### src/rtl/run_ctrl.sv
// run_ctrl: run/step/halt controller for a processor core.
// A prescaler divides clk by DIV to produce a one-clk processor tick enable.
// The block counts busy ticks, halts on request or on a cycle limit, and
// supports free-run, single-step, abort and clear.
module run_ctrl #(
  parameter int DIV = 4,
  parameter int CW  = 32
) (
  input  logic          clk,
  input  logic          rst,
  input  logic          start,
  input  logic          stop,
  input  logic          step,
  input  logic          clr,
  input  logic          busy,
  input  logic          halt,
  input  logic [CW-1:0] max_cycles,
  output logic          clk_en,
  output logic          running,
  output logic          done,
  output logic          timeout,
  output logic [CW-1:0] cycle_count,
  output logic [1:0]    state
);

  typedef enum logic [1:0] {
    ST_IDLE   = 2'd0,
    ST_RUN    = 2'd1,
    ST_STEP   = 2'd2,
    ST_HALTED = 2'd3
  } state_t;

  // Prescaler width; at least one bit so DIV=2 still has a counter.
  localparam int PW = (DIV > 2) ? $clog2(DIV) : 1;
  localparam logic [PW-1:0] PCNT_LAST = PW'(DIV - 1);
  localparam logic [PW-1:0] PCNT_ONE  = PW'(1'b1);
  localparam logic [PW-1:0] PCNT_ZERO = {PW{1'b0}};
  localparam logic [CW-1:0] CNT_MAX   = {CW{1'b1}};
  localparam logic [CW-1:0] CNT_ZERO  = {CW{1'b0}};
  localparam logic [CW-1:0] CNT_ONE   = CW'(1'b1);
  localparam logic [CW:0]   CMP_ONE   = (CW + 1)'(1'b1);

  // Saturating increment: all-ones sticks rather than wrapping to zero.
  function automatic logic [CW-1:0] sat_inc(input logic [CW-1:0] v);
    if (v == CNT_MAX) begin
      return v;
    end else begin
      return v + CNT_ONE;
    end
  endfunction

  state_t        state_q, state_d;
  logic [PW-1:0] pcnt_q, pcnt_d;
  logic [CW-1:0] count_q, count_d;
  logic          timeout_q, timeout_d;

  logic active_s;
  logic tick_s;
  logic counted_s;
  logic limit_hit_s;

  // Tick decode. Gated by rst so no tick escapes in a reset cycle; the
  // limit compare is one bit wider so a saturated counter cannot alias.
  always_comb begin
    active_s    = (state_q == ST_RUN) || (state_q == ST_STEP);
    tick_s      = rst && active_s && (pcnt_q == PCNT_LAST) && !stop;
    counted_s   = tick_s && busy;
    limit_hit_s = counted_s && (max_cycles != CNT_ZERO) &&
                  (({1'b0, count_q} + CMP_ONE) == {1'b0, max_cycles});
  end

  // Next-state logic: stop beats halt beats limit beats step completion.
  always_comb begin
    state_d = state_q;
    case (state_q)
      ST_IDLE: begin
        if (start) begin
          state_d = ST_RUN;
        end else if (step) begin
          state_d = ST_STEP;
        end else begin
          state_d = ST_IDLE;
        end
      end
      ST_RUN, ST_STEP: begin
        if (stop) begin
          state_d = ST_IDLE;
        end else if (halt) begin
          state_d = ST_HALTED;
        end else if (limit_hit_s) begin
          state_d = ST_HALTED;
        end else if ((state_q == ST_STEP) && tick_s) begin
          state_d = ST_IDLE;
        end else begin
          state_d = state_q;
        end
      end
      ST_HALTED: begin
        if (clr) begin
          state_d = ST_IDLE;
        end else begin
          state_d = ST_HALTED;
        end
      end
      default: begin
        state_d = ST_IDLE;
      end
    endcase
  end

  // Prescaler, cycle counter and timeout flag next values.
  always_comb begin
    pcnt_d    = pcnt_q;
    count_d   = count_q;
    timeout_d = timeout_q;

    // Prescaler restarts on every state entry and idles outside RUN/STEP.
    if ((state_d != state_q) || !active_s) begin
      pcnt_d = PCNT_ZERO;
    end else if (pcnt_q == PCNT_LAST) begin
      pcnt_d = PCNT_ZERO;
    end else begin
      pcnt_d = pcnt_q + PCNT_ONE;
    end

    // clr wins over a coincident counted tick.
    if (clr) begin
      count_d   = CNT_ZERO;
      timeout_d = 1'b0;
    end else if (counted_s) begin
      count_d = sat_inc(count_q);
      if (limit_hit_s) begin
        timeout_d = 1'b1;
      end else begin
        timeout_d = timeout_q;
      end
    end else begin
      count_d   = count_q;
      timeout_d = timeout_q;
    end
  end

  // State and datapath registers with synchronous active-low reset.
  always_ff @(posedge clk) begin
    if (!rst) begin
      state_q   <= ST_IDLE;
      pcnt_q    <= PCNT_ZERO;
      count_q   <= CNT_ZERO;
      timeout_q <= 1'b0;
    end else begin
      state_q   <= state_d;
      pcnt_q    <= pcnt_d;
      count_q   <= count_d;
      timeout_q <= timeout_d;
    end
  end

  assign clk_en      = tick_s;
  assign running     = active_s;
  assign done        = (state_q == ST_HALTED);
  assign timeout     = timeout_q;
  assign cycle_count = count_q;
  assign state       = state_q;

endmodule

### config.mk
export PLATFORM = asap7
export DESIGN_NAME = run_ctrl
export DESIGN_NICKNAME = d
export VERILOG_FILES = /design/src/rtl/run_ctrl.sv
export SDC_FILE = /design/constraint.sdc
export NUM_CORES = 1
export LEC_CHECK = 0
export BUFFER_PORTS_ARGS = -buffer_cell BUFx2_ASAP7_75t_R
export CORE_MARGIN = 1
export CORE_UTILIZATION = 40
export CORNER = TC
export DETAILED_ROUTE_END_ITERATION = 7
export SYNTH_ARGS = -nofsm -noshare
export SYNTH_HDL_FRONTEND = slang
export SYNTH_SLANG_ARGS = --single-unit
### constraint.sdc
# times in ps, capacitances in fF
create_clock -name clk -period 580 [get_ports clk]
set_clock_uncertainty 5 [all_clocks]
set_input_delay 116 -clock clk [delete_from_list [all_inputs] [get_ports clk]]
set_output_delay 116 -clock clk [all_outputs]
set_load 5 [all_outputs]
After elaboration in Yosys (flattened, before gate mapping)
Index checks and enable logic that the tools add are counted.

storage, ports and cells
  RAM bits = 0
  bits of input ports = 40
  memories kept = 0
  logic and storage cells = 42
  bits in read-only memories = 0
  latch bits = 0
  register bits = 37

cells by class
  multiplexer cells = 8
  bitwise gates (word level) = 2
  div/mod/pow operators = 0
  shifts and indexed selects = 0
  reductions and logical operators = 18
  $mul = 0
  add/subtract/negate cells = 3
  eq/ne operators = 7
  magnitude comparators = 0

operator list
  cell                     count
  $add A32 B1 Y33 const B  1
  $eq A33 B32 Y1           1
  $add A32 B1 Y32 const B  1
  $eq A32 B32 Y1 const B   1
  $reduce_bool A32 Y1      1
  $mux W2                  7
  $logic_and A1 B1 Y1      7
  $eq A2 B2 Y1 const B     3
  $pmux W2 S3              1
  $reduce_and A2 Y1        2
  $reduce_or A2 Y1         2
  $reduce_or A3 Y1         1
  $add A2 B1 Y2 const B    1
  $eq A2 B1 Y1 const B     1
  $logic_not A1 Y1         2
  $logic_not A2 Y1         1
  $logic_or A1 B1 Y1       2
  $ne A2 B2 Y1             1
  $not A1 Y1               2

Depth between registers and ports, before layout
Gate-level depths: netlist of the first run.

  depth in word-level cells = 15
  depth in mapped cells = 12
  gate-level depth less buffers = 9

Worst setup path after synthesis of the first run
No wires, ideal clock.

  kind = register to register
  from = register count_q[4] (netlist: cycle_count[4])
  to = register state_q[1] (netlist: state[1])
  arrival = 437.4 ps
  library setup time = 17.4 ps
  cell stages (with the launch flop) = 12
  buffers on the path = 2
  period minus slack after synthesis = 459.8 ps
  required time = 557.6 ps
  setup slack = 120.2 ps
  path through = DFFHQNx1 -> BUFx4f -> OR5x1 -> OR4x2 -> OR3x1 -> BUFx6f -> XOR2x1 -> OR4x1 -> OR4x1 -> OR3x2 -> AOI22x1 -> AND2x2

on the way
  cells in the longest elaborated chain, start to end = 7

RTL lines
  item                    line  source
  start, declared         54    logic [CW-1:0] count_q, count_d;
  start signal, assigned  153   count_q <= count_d;
  $add A32 B1 Y33         69    (({1'b0, count_q} + CMP_ONE) == {1'b0, max_cycles});
  $eq A33 B32 Y1          69
  $logic_and A1 B1 Y1     68    limit_hit_s = counted_s && (max_cycles != CNT_ZERO) &&
  $mux W2                 90    end else if (limit_hit_s) begin
  $mux W2                 88    end else if (halt) begin
  $mux W2                 86    if (stop) begin
  $pmux W2 S3             75    case (state_q)
  end signal, assigned    151   state_q <= state_d;
  end, declared           52    state_t state_q, state_d;

Every way passes these cells.
A chain may end at the register's enable or synchronous reset.

Worst setup path in the final report of the first run
  from = register count_q[8] (netlist: cycle_count[8])
  to = register state_q[1] (netlist: state[1])

The elaborated chain is that of the path after synthesis.

==> impl_metrics.sql, run 1 <==
INSERT INTO impl_metrics (metric_group, metric, value, unit) VALUES
('status', 'outcome', 'finished, final reports clean', ''),
('floorplanning', 'die_width', '13.1', 'um'),
('drt', 'firstDrtPassIters', '4', ''),
('synthesis', 'synth_compound_area_share', '18.1', '%'),
('floorplanning', 'die-area', '171', 'um^2'),
('synthesis', 'synth_comb_area_leader', 'simple AND/OR/NAND/NOR gates', ''),
('sta', 'grt_setup_unrepaired', 'false', ''),
('sta', 'fmaxAchievable', '2030', 'MHz'),
('grt', 'grt_overflow', '0', ''),
('drt', 'vias', '4116', ''),
('clock_network', 'clkSinkCount', '37', ''),
('drt', 'm4_wirelength', '125', 'um'),
('synthesis', 'seq_area_frac_synth', '21.9', '%'),
('drt', 'wl', '1.25', 'mm'),
('hold_path', 'worst_hold_endpoint', 'timeout', ''),
('final_layout', 'area.growth.synth_to_final', '14.9', '%'),
('synthesis', 'synth.lib_cells_used.distinct', '38', ''),
('sta', 'final.period_utilization', '85.0', '%'),
('floorplanning', 'io-pin-count', '78', ''),
('placed_design', 'port_bufs', '77', ''),
('synthesis', 'postSynthAreaPerCell', '0.119', 'um^2'),
('worst_setup_path', 'timing.critical_path.to_type', 'register', ''),
('sta', 'worst_slew_pin_slew', '146', 'ps'),
('synthesis', 'yosysWarnings', '1', ''),
('sta', 'timing.final.hold_violations', '0', ''),
('final_layout', 'nFillCells', '666', ''),
('synthesis', 'synth_simple_gate_area_share', '35.3', '%'),
('worst_setup_path', 'crit_fanout', '10', ''),
('clock_network', 'cts.reportedPaths.clkPinSlew', '23', 'ps'),
('floorplanning', 'fp.coreArea', '119', 'um^2'),
('grt', 'first_global_vias', '3868', ''),
('synthesis', 'yosysMostFrequentCell', 'INVx1_ASAP7_75t_R', ''),
('placed_design', 'dp_hpwl', '1.02', 'mm'),
('drt', 'post-route-drc-count', '0', ''),
('floorplanning', 'fp.dieH', '13.1', 'um'),
('drt', 'topRoutingLayerUsed', 'M5', ''),
('synthesis', 'post_synth_most_frequent_cells', 'INVx1_ASAP7_75t_R, DFFHQNx1_ASAP7_75t_R, OR3x1_ASAP7_75t_R', ''),
('final_layout', 'final-instance-count-excl-fill', '560', ''),
('synthesis', 'synth_largest_area_cell', 'DFFHQNx1_ASAP7_75t_R', ''),
('final_layout', 'final_stage_net_count', '519', ''),
('synthesis', 'syn_inst_count', '413', ''),
('clock_network', 'max-clock-path-buffers', '2', ''),
('power', 'irDropWorstVdd', '1.20', 'mV'),
('grt', 'grt_start_max_net_pins', '30', ''),
('clock_network', 'worstSkewPairLatency', '57', 'ps'),
('grt', 'total_global_route_track_usage', '9.06', '%'),
('sta', 'finalSetupTns', '0', 'ps'),
('hold_path', 'min-delay-start', 'timeout', ''),
('worst_setup_path', 'reg2reg_from', 'cycle_count[8]', ''),
('final_layout', 'antennaDiodeCount', '0', ''),
('floorplanning', 'initial_core_util', '41.3', '%'),
('placed_design', 'post-place-cells', '552', ''),
('drt', 'route.m3.wl', '613', 'um'),
('synthesis', 'synth-main-ff-cell', 'DFFHQNx1_ASAP7_75t_R', ''),
('placed_design', 'gp_congestion', '0.603', ''),
('worst_setup_path', 'crit_buf_inv', '0', ''),
('grt', 'first_pass_grt_wire_length', '1.93', 'mm'),
('clock_network', 'clk_root_buffer_cell', 'BUFx4_ASAP7_75t_R', ''),
('sta', 'final-setup-viol-count', '0', ''),
('drt', 'antenna_left', '0', ''),
('final_layout', 'drive_above_1_share', '43.1', '%'),
('sta', 'final_max_slew_viol_count', '0', ''),
('drt', 'post_drt_via_cell_ratio', '7.35', ''),
('sta', 'final.min_clock_period', '493', 'ps'),
('worst_setup_path', 'worst_r2r_path_depth', '9', ''),
('hold_path', 'holdPathStages', '1', ''),
('clock_network', 'post_cts.resized_instances', '0', ''),
('synthesis', 'syn-num-nets', '453', ''),
('worst_setup_path', 'critPathSlowestCell', 'DFFHQNx1_ASAP7_75t_R', ''),
('clock_network', 'cts_tree', 'built', ''),
('worst_setup_path', 'path_class', 'reg2reg', '');
[area by class of cell]
cell class,instances,area [um^2],share of cell area [%]
well taps,80,2.33,4.13
inverters,49,2.14,3.80
multi-input cells,305,34.5,61.0
clock buffers,8,0.729,1.29
flip-flops and latches,37,10.8,19.1
repair buffers,81,6.02,10.7
[placed cells by master, fill, tap and decap left out, drive strengths merged, types with 10 or more instances in the layout]
master	count
NAND2	16
BUF	89
AND4	13
XOR2	24
OR3	34
OAI21	13
OR5	10
INV	49
OR2	17
AND3	25
XNOR2	27
AO21	17
AND2	12
DFFHQN	37
OR4	24
OA21	20
NOR2	12
[routing by layer]
metal | vias to the layer above | GRT usage (%)
M3 | 262 | 18.9
M7 | - | 0
M2 | 2236 | 20.4
M5 | 0 | 1.91
M4 | 35 | 2.68
M1 | 1583 | -
M6 | 0 | 0
[flip-flops by register name (all words and copies together) (netlist names)]
| register | flops |
|---|---|
| timeout | 1 |
| state | 2 |
| cycle_count | 32 |
| pcnt_q | 2 |
[logic make-up after synthesis]
family	Yosys count
simple gates	178
compound gates	76
buf+inv	71
xor+xnor	51
flops	37
[worst max path at each step]
stage / from / to / cells past startpoint
final: cycle_count[8] / state[1] / 9
after global routing: cycle_count[8] / state[1] / 9
after CTS: cycle_count[4] / state[1] / 10
after detailed placement: cycle_count[4] / state[1] / 10
after global placement: cycle_count[4] / state[1] / 10
after floorplan: cycle_count[4] / state[1] / 11
[through the flow]
step / cell area [um^2] / total power [mW] / util [%] / hold WS (ps) / setup slack, ps
finish: 56.5 / 0.153 / 47.5 / 50.2 / 86.8
global route: 56.5 / 0.158 / 47.5 / 51.4 / 74.3
CTS: 56.5 / 0.153 / 47.5 / 50.3 / 87.7
detailed placement: 55.7 / 0.110 / 46.9 / 50.2 / 87.8
global placement: 55.7 / 0.110 / 46.9 / 50.5 / 91.9
floorplan: 49.2 / 0.101 / - / 47.0 / 120
[where the power goes]
part / total [mW] / internal (mW) / switching [mW]
registers: 0.0766 / 0.0756 / 0.00105
logic: 0.0303 / 0.0156 / 0.0146
clock network: 0.0457 / 0.0207 / 0.0250
Note: power is estimated with default switching activity, not from simulation.
==> inputs of run 2 (changes only) <==
--- a/config.mk
+++ b/config.mk
@@ -6,10 +6,14 @@
 export NUM_CORES = 1
 export LEC_CHECK = 0
 export BUFFER_PORTS_ARGS = -buffer_cell BUFx2_ASAP7_75t_R
+export CELL_PAD_IN_SITES_DETAIL_PLACEMENT = 1
+export CELL_PAD_IN_SITES_GLOBAL_PLACEMENT = 2
 export CORE_MARGIN = 1
-export CORE_UTILIZATION = 40
+export CORE_UTILIZATION = 35
 export CORNER = TC
+export CTS_CLUSTER_DIAMETER = 20
 export DETAILED_ROUTE_END_ITERATION = 7
+export PLACE_DENSITY_LB_ADDON = 0.1
 export SYNTH_ARGS = -nofsm -noshare
 export SYNTH_HDL_FRONTEND = slang
 export SYNTH_SLANG_ARGS = --single-unit
==> impl_metrics.sql, run 2 (synthesized netlist as in run 1, its figures left out) <==
INSERT INTO impl_metrics (metric_group, metric, value, unit) VALUES
('grt', 'grt_overflow', '0', ''),
('drt', 'drt_first_iter_violations', '57', ''),
('clock_network', 'cts-htree-levels', '2', ''),
('grt', 'grt_start_max_net_pins', '30', ''),
('clock_network', 'cts_hold_buffers', '0', ''),
('drt', 'wl', '1.36', 'mm'),
('sta', 'timing.slew.headroom', '62.3', '%'),
('final_layout', 'final_common_cell', 'BUFx2_ASAP7_75t_R', ''),
('floorplanning', 'die-area', '192', 'um^2'),
('clock_network', 'post_cts.resized_instances', '0', ''),
('final_layout', 'area.growth.synth_to_final', '15.5', '%'),
('sta', 'finalSetupTns', '0', 'ps'),
('drt', 'post-route-drc-count', '0', ''),
('hold_path', 'worst_hold_check_path_type', 'reg2reg', ''),
('final_layout', 'antennaDiodeCount', '0', ''),
('clock_network', 'max-clock-path-buffers', '2', ''),
('floorplanning', 'fp.dieH', '13.9', 'um'),
('power', 'irDropWorstVdd', '1.45', 'mV'),
('drt', 'wl_per_cell', '2.40', 'um'),
('placed_design', 'gp_congestion', '0.608', ''),
('final_layout', 'flip_flop_count_of_the_largest_register_all_copies_and_words_added', '32', ''),
('sta', 'grt_setup_unrepaired', 'false', ''),
('grt', 'first_pass_grt_wire_length', '2.09', 'mm'),
('floorplanning', 'fp.coreArea', '137', 'um^2'),
('clock_network', 'worstSkewPairLatency', '58', 'ps'),
('floorplanning', 'die_width', '13.9', 'um'),
('final_layout', 'final-instance-count-excl-fill', '566', ''),
('worst_setup_path', 'critical_path.startpoint_type', 'register', ''),
('clock_network', 'cts_tree', 'built', ''),
('placed_design', 'post-place-cells', '558', ''),
('worst_setup_path', 'crit_fanout', '14', ''),
('sta', 'final.period_utilization', '87.4', '%'),
('floorplanning', 'io-pin-count', '78', ''),
('clock_network', 'post_cts.repair.setup_buffers', '0', ''),
('worst_setup_path', 'cp.arrival', '554', 'ps'),
('drt', 'post_drt_via_cell_ratio', '7.16', ''),
('power', 'cell_area_power_density', '2880', 'nW/um^2'),
('drt', 'antenna_left', '0', ''),
('sta', 'worst_slew_pin_slew', '121', 'ps'),
('placed_design', 'port_bufs', '77', ''),
('sta', 'fmaxAchievable', '1970', 'MHz'),
('worst_setup_path', 'timing.critical_path.to_type', 'register', ''),
('placed_design', 'post_dp_cell_area', '55.9', 'um^2'),
('clock_network', 'clkSinkCount', '37', ''),
('drt', 'firstDrtPassIters', '4', ''),
('sta', 'final-setup-viol-count', '0', ''),
('sta', 'timing.final.hold_violations', '0', ''),
('drt', 'vias', '4055', ''),
('grt', 'total_global_route_track_usage', '8.62', '%'),
('placed_design', 'dp_hpwl', '1.11', 'mm'),
('final_layout', 'final_cell_area', '56.8', 'um^2'),
('final_layout', 'final_stage_net_count', '519', ''),
('final_layout', 'drive_above_1_share', '43.1', '%'),
('final_layout', 'layout.cells.most_common_list', 'BUFx2_ASAP7_75t_R, INVx1_ASAP7_75t_R, DFFHQNx1_ASAP7_75t_R', ''),
('clock_network', 'clk_root_buffer_cell', 'BUFx4_ASAP7_75t_R', ''),
('grt', 'first_global_vias', '4004', ''),
('worst_setup_path', 'path_class', 'reg2reg', ''),
('status', 'outcome', 'finished, final reports clean', ''),
('clock_network', 'number_of_buffers_inserted_during_clock_tree_synthesis', '5', ''),
('sta', 'final_max_slew_viol_count', '0', ''),
('floorplanning', 'row_count', '43', ''),
('job', 'maxCapViolCount', '0', ''),
('sta', 'final.min_clock_period', '507', 'ps'),
('clock_network', 'cts.reportedPaths.clkPinSlew', '24', 'ps'),
('worst_setup_path', 'crit_required', '627', 'ps'),
('power', 'standby_leakage_power', '49.7', 'nW'),
('floorplanning', 'initial_core_util', '36.0', '%');
## run 2: changes by cell type in the layout (fill, tap and decap cells not counted)
cell                before  now
BUFx2_ASAP7_75t_R       80   77
BUFx4f_ASAP7_75t_R       0    2
BUFx10_ASAP7_75t_R       0    1
BUFx3_ASAP7_75t_R        3    4
BUFx6f_ASAP7_75t_R       1    0
## run 2: worst paths after layout
check	from	end	slack [ps]	cells after the start
worst min register to register	timeout	timeout	49	1
worst min-delay path	timeout	timeout	49	1
worst max-delay path	cycle_count[16]	cycle_count[24]	73	9
worst max register to register	cycle_count[16]	cycle_count[24]	73	9
## run 2: layout make-up
type                       instances  area, um^2
multi-input combinational        305        34.5
inverter                          49        2.14
clock buffer                       8       0.948
timing repair buffer              81        5.96
tap                               86        2.51
fill                             932        79.9
sequential                        37        10.8
## run 2: per-layer routing
layer  routed length, um  up-vias  share of wire, %  track usage, %
M1                     -     1583                 -               -
M2                   560     2247                41            19.4
M3                   663      188                49            18.0
M4                   103       37               7.6            2.38
M5                    32        0               2.4            1.93
M6                     0        0                 0               0
M7                     0        -                 0               0
## run 2: where the power goes
group / internal [mW] / switching (mW) / leakage, nW / total, mW
Sequential: 0.0755 / 0.00106 / 8.10 / 0.0766
Clock: 0.0291 / 0.0276 / 1.18 / 0.0567
Combinational: 0.0156 / 0.0145 / 40.4 / 0.0302
## run 2: worst max-delay path, stage by stage, from the launching register on
cell and delay (ps):
DFFHQNx1_ASAP7_75t_R 78, OR4x1_ASAP7_75t_R 67, OR4x2_ASAP7_75t_R 63, OR3x1_ASAP7_75t_R 63
OR3x1_ASAP7_75t_R 48, NAND2x1_ASAP7_75t_R 42, BUFx3_ASAP7_75t_R 45, OR3x1_ASAP7_75t_R 28
XNOR2x2_ASAP7_75t_R 36, AND2x2_ASAP7_75t_R 19
## run 2: stage by stage
stage	setup slack (ps)	power (mW)	hold slack (ps)	util, %
global placement	82.7	0.110	50.0	40.9
detailed placement	78.8	0.110	49.8	40.9
finish	72.9	0.164	49.4	41.6
CTS	74.7	0.164	49.8	41.6
global route	59.6	0.168	51.4	41.6
floorplan	120	0.101	47.0	-
==> inputs of run 3 (changes only) <==
--- a/config.mk
+++ b/config.mk
@@ -13,7 +13,8 @@
 export CORNER = TC
 export CTS_CLUSTER_DIAMETER = 20
 export DETAILED_ROUTE_END_ITERATION = 7
-export PLACE_DENSITY_LB_ADDON = 0.1
+export PLACE_DENSITY = 0.9
+export RECOVER_POWER = 25
 export SYNTH_ARGS = -nofsm -noshare
 export SYNTH_HDL_FRONTEND = slang
 export SYNTH_SLANG_ARGS = --single-unit
==> impl_metrics.sql, run 3 (synthesized netlist as in run 1, its figures left out) <==
INSERT INTO impl_metrics (metric_group, metric, value, unit) VALUES
('worst_setup_path', 'timing.critical_path.to_type', 'register', ''),
('clock_network', 'post_cts.resized_instances', '0', ''),
('drt', 'drt_first_iter_violations', '93', ''),
('placed_design', 'gp_congestion', '0.620', ''),
('clock_network', 'cts_tree', 'built', ''),
('final_layout', 'drive_above_1_share', '43.2', '%'),
('worst_setup_path', 'cp.arrival', '541', 'ps'),
('power', 'irDropWorstVdd', '0.919', 'mV'),
('floorplanning', 'die_width', '13.9', 'um'),
('final_layout', 'antennaDiodeCount', '0', ''),
('final_layout', 'layout.cells.most_common_list', 'BUFx2_ASAP7_75t_R, INVx1_ASAP7_75t_R, DFFHQNx1_ASAP7_75t_R', ''),
('worst_setup_path', 'crit_path_cell_trace', 'OR5x1, BUFx3, OR4x1, OR3x1, XOR2x2, OR4x1, OR4x1, OR3x2, AOI22x1, AND2x2', ''),
('sta', 'final.period_utilization', '86.2', '%'),
('drt', 'antenna_left', '0', ''),
('sta', 'finalSetupTns', '0', 'ps'),
('grt', 'first_global_vias', '3972', ''),
('worst_setup_path', 'max_stage_delay', '76', 'ps'),
('worst_setup_path', 'critPathSlowestCell', 'DFFHQNx1_ASAP7_75t_R', ''),
('sta', 'timing.final.hold_violations', '0', ''),
('drt', 'vias', '4074', ''),
('floorplanning', 'row_count', '43', ''),
('final_layout', 'final_common_cell', 'BUFx2_ASAP7_75t_R', ''),
('grt', 'grt_overflow', '0', ''),
('drt', 'wl_per_cell', '2.42', 'um'),
('final_layout', 'final_cell_area', '56.7', 'um^2'),
('worst_setup_path', 'crit_required', '621', 'ps'),
('grt', 'first_pass_grt_wire_length', '2.07', 'mm'),
('final_layout', 'area.growth.synth_to_final', '15.4', '%'),
('worst_setup_path', 'reg2reg_slack', '80', 'ps'),
('clock_network', 'number_of_buffers_inserted_during_clock_tree_synthesis', '5', ''),
('power', 'cell_area_power_density', '2690', 'nW/um^2'),
('floorplanning', 'die-area', '192', 'um^2'),
('floorplanning', 'fp.coreArea', '137', 'um^2'),
('worst_setup_path', 'critical_path.startpoint_type', 'register', ''),
('drt', 'post_drt_via_cell_ratio', '7.19', ''),
('worst_setup_path', 'timing.critical_path.mode_cell', 'OR4x1_ASAP7_75t_R', ''),
('floorplanning', 'initial_core_util', '36.0', '%'),
('clock_network', 'cts.reportedPaths.clkPinSlew', '23', 'ps'),
('placed_design', 'dp_hpwl', '1.13', 'mm'),
('worst_setup_path', 'crit_buf_inv', '1', ''),
('final_layout', 'final_stage_net_count', '521', ''),
('clock_network', 'worstSkewPairLatency', '56', 'ps'),
('job', 'maxCapViolCount', '0', ''),
('sta', 'worst_slew_pin_slew', '113', 'ps'),
('power', 'standby_leakage_power', '49.7', 'nW'),
('placed_design', 'post_dp_cell_area', '56.0', 'um^2'),
('drt', 'm4_wirelength', '127', 'um'),
('worst_setup_path', 'crit_fanout', '14', ''),
('clock_network', 'post_cts.repair.setup_buffers', '0', ''),
('clock_network', 'max-clock-path-buffers', '2', ''),
('drt', 'post-route-drc-count', '0', ''),
('clock_network', 'cts_hold_buffers', '0', ''),
('clock_network', 'cts-htree-levels', '2', ''),
('floorplanning', 'fp.dieH', '13.9', 'um'),
('sta', 'fmaxAchievable', '2000', 'MHz'),
('placed_design', 'port_bufs', '77', ''),
('sta', 'timing.slew.headroom', '64.8', '%'),
('grt', 'total_global_route_track_usage', '8.56', '%'),
('sta', 'final-setup-viol-count', '0', ''),
('clock_network', 'clkSinkCount', '37', ''),
('drt', 'detail_route.wirelength.m2', '533', 'um'),
('drt', 'firstDrtPassIters', '3', ''),
('sta', 'final_max_slew_viol_count', '0', ''),
('drt', 'route.m3.wl', '684', 'um'),
('clock_network', 'clk_root_buffer_cell', 'BUFx4_ASAP7_75t_R', ''),
('grt', 'grt_start_max_net_pins', '30', ''),
('worst_setup_path', 'path_class', 'reg2reg', ''),
('hold_path', 'worst_hold_check_path_type', 'reg2reg', ''),
('worst_setup_path', 'critical_path.top_delay_family', 'simple AND/OR/NAND/NOR gates', ''),
('sta', 'final.min_clock_period', '500', 'ps'),
('final_layout', 'flip_flop_count_of_the_largest_register_all_copies_and_words_added', '32', ''),
('status', 'outcome', 'finished, final reports clean', ''),
('drt', 'wl', '1.37', 'mm'),
('sta', 'grt_setup_unrepaired', 'false', ''),
('floorplanning', 'io-pin-count', '78', '');
run 3: changes by cell type in the layout (fill, tap and decap cells not counted):
| cell | change |
|---|---|
| BUFx3_ASAP7_75t_R | +2 |
| BUFx10_ASAP7_75t_R | -1 |
| BUFx2_ASAP7_75t_R | +1 |
| BUFx4f_ASAP7_75t_R | -1 |
run 3: metrics by stage:
step | power [mW] | hold WS, ps | utilization (%) | setup WS, ps | std cells
2_1_floorplan | 0.101 | 47.0 | - | 120 | 413
3_3_place_gp | 0.110 | 53.4 | 41.0 | 91.0 | 560
3_5_place_dp | 0.110 | 52.6 | 41.0 | 81.6 | 560
4_1_cts | 0.155 | 52.6 | 41.5 | 81.7 | 567
5_1_grt | 0.157 | 54.2 | 41.5 | 67.4 | 567
6_report | 0.153 | 51.1 | 41.5 | 79.9 | 567
run 3: power breakdown:
| part | leakage (nW) | total, mW | internal, mW | switching, mW |
|---|---|---|---|---|
| Sequential | 8.10 | 0.0766 | 0.0756 | 0.00101 |
| Combinational | 40.8 | 0.0306 | 0.0156 | 0.0149 |
| Clock | 0.801 | 0.0456 | 0.0205 | 0.0251 |
run 3: worst register-to-register path, stage by stage (launching register included):
cell	delay [ps]
DFFHQNx1_ASAP7_75t_R	76
OR5x1_ASAP7_75t_R	61
BUFx3_ASAP7_75t_R	35
OR4x1_ASAP7_75t_R	60
OR3x1_ASAP7_75t_R	47
XOR2x2_ASAP7_75t_R	34
OR4x1_ASAP7_75t_R	41
OR4x1_ASAP7_75t_R	43
OR3x2_ASAP7_75t_R	43
AOI22x1_ASAP7_75t_R	22
AND2x2_ASAP7_75t_R	24
run 3: worst paths after layout:
kind / start / endpoint / depth (start not counted)
min: timeout / timeout / 1
max reg2reg: cycle_count[4] / state[1] / 10
max: cycle_count[4] / state[1] / 10
min reg2reg: timeout / timeout / 1
run 3: cell type report:
| type | instances | area, um^2 |
|---|---|---|
| Clock buffer | 7 | 0.700 |
| Fill cell | 909 | 79.9 |
| Inverter | 49 | 2.14 |
| Multi-Input combinational cell | 305 | 34.5 |
| Sequential cell | 37 | 10.8 |
| Tap cell | 86 | 2.51 |
| Timing Repair Buffer | 83 | 6.14 |
run 3: metal layers:
metal	track usage, %	share of wire (%)
M2	19.3	39
M4	2.13	9.3
M3	18.3	50
M7	0	0
M5	1.52	1.8
M6	0	0
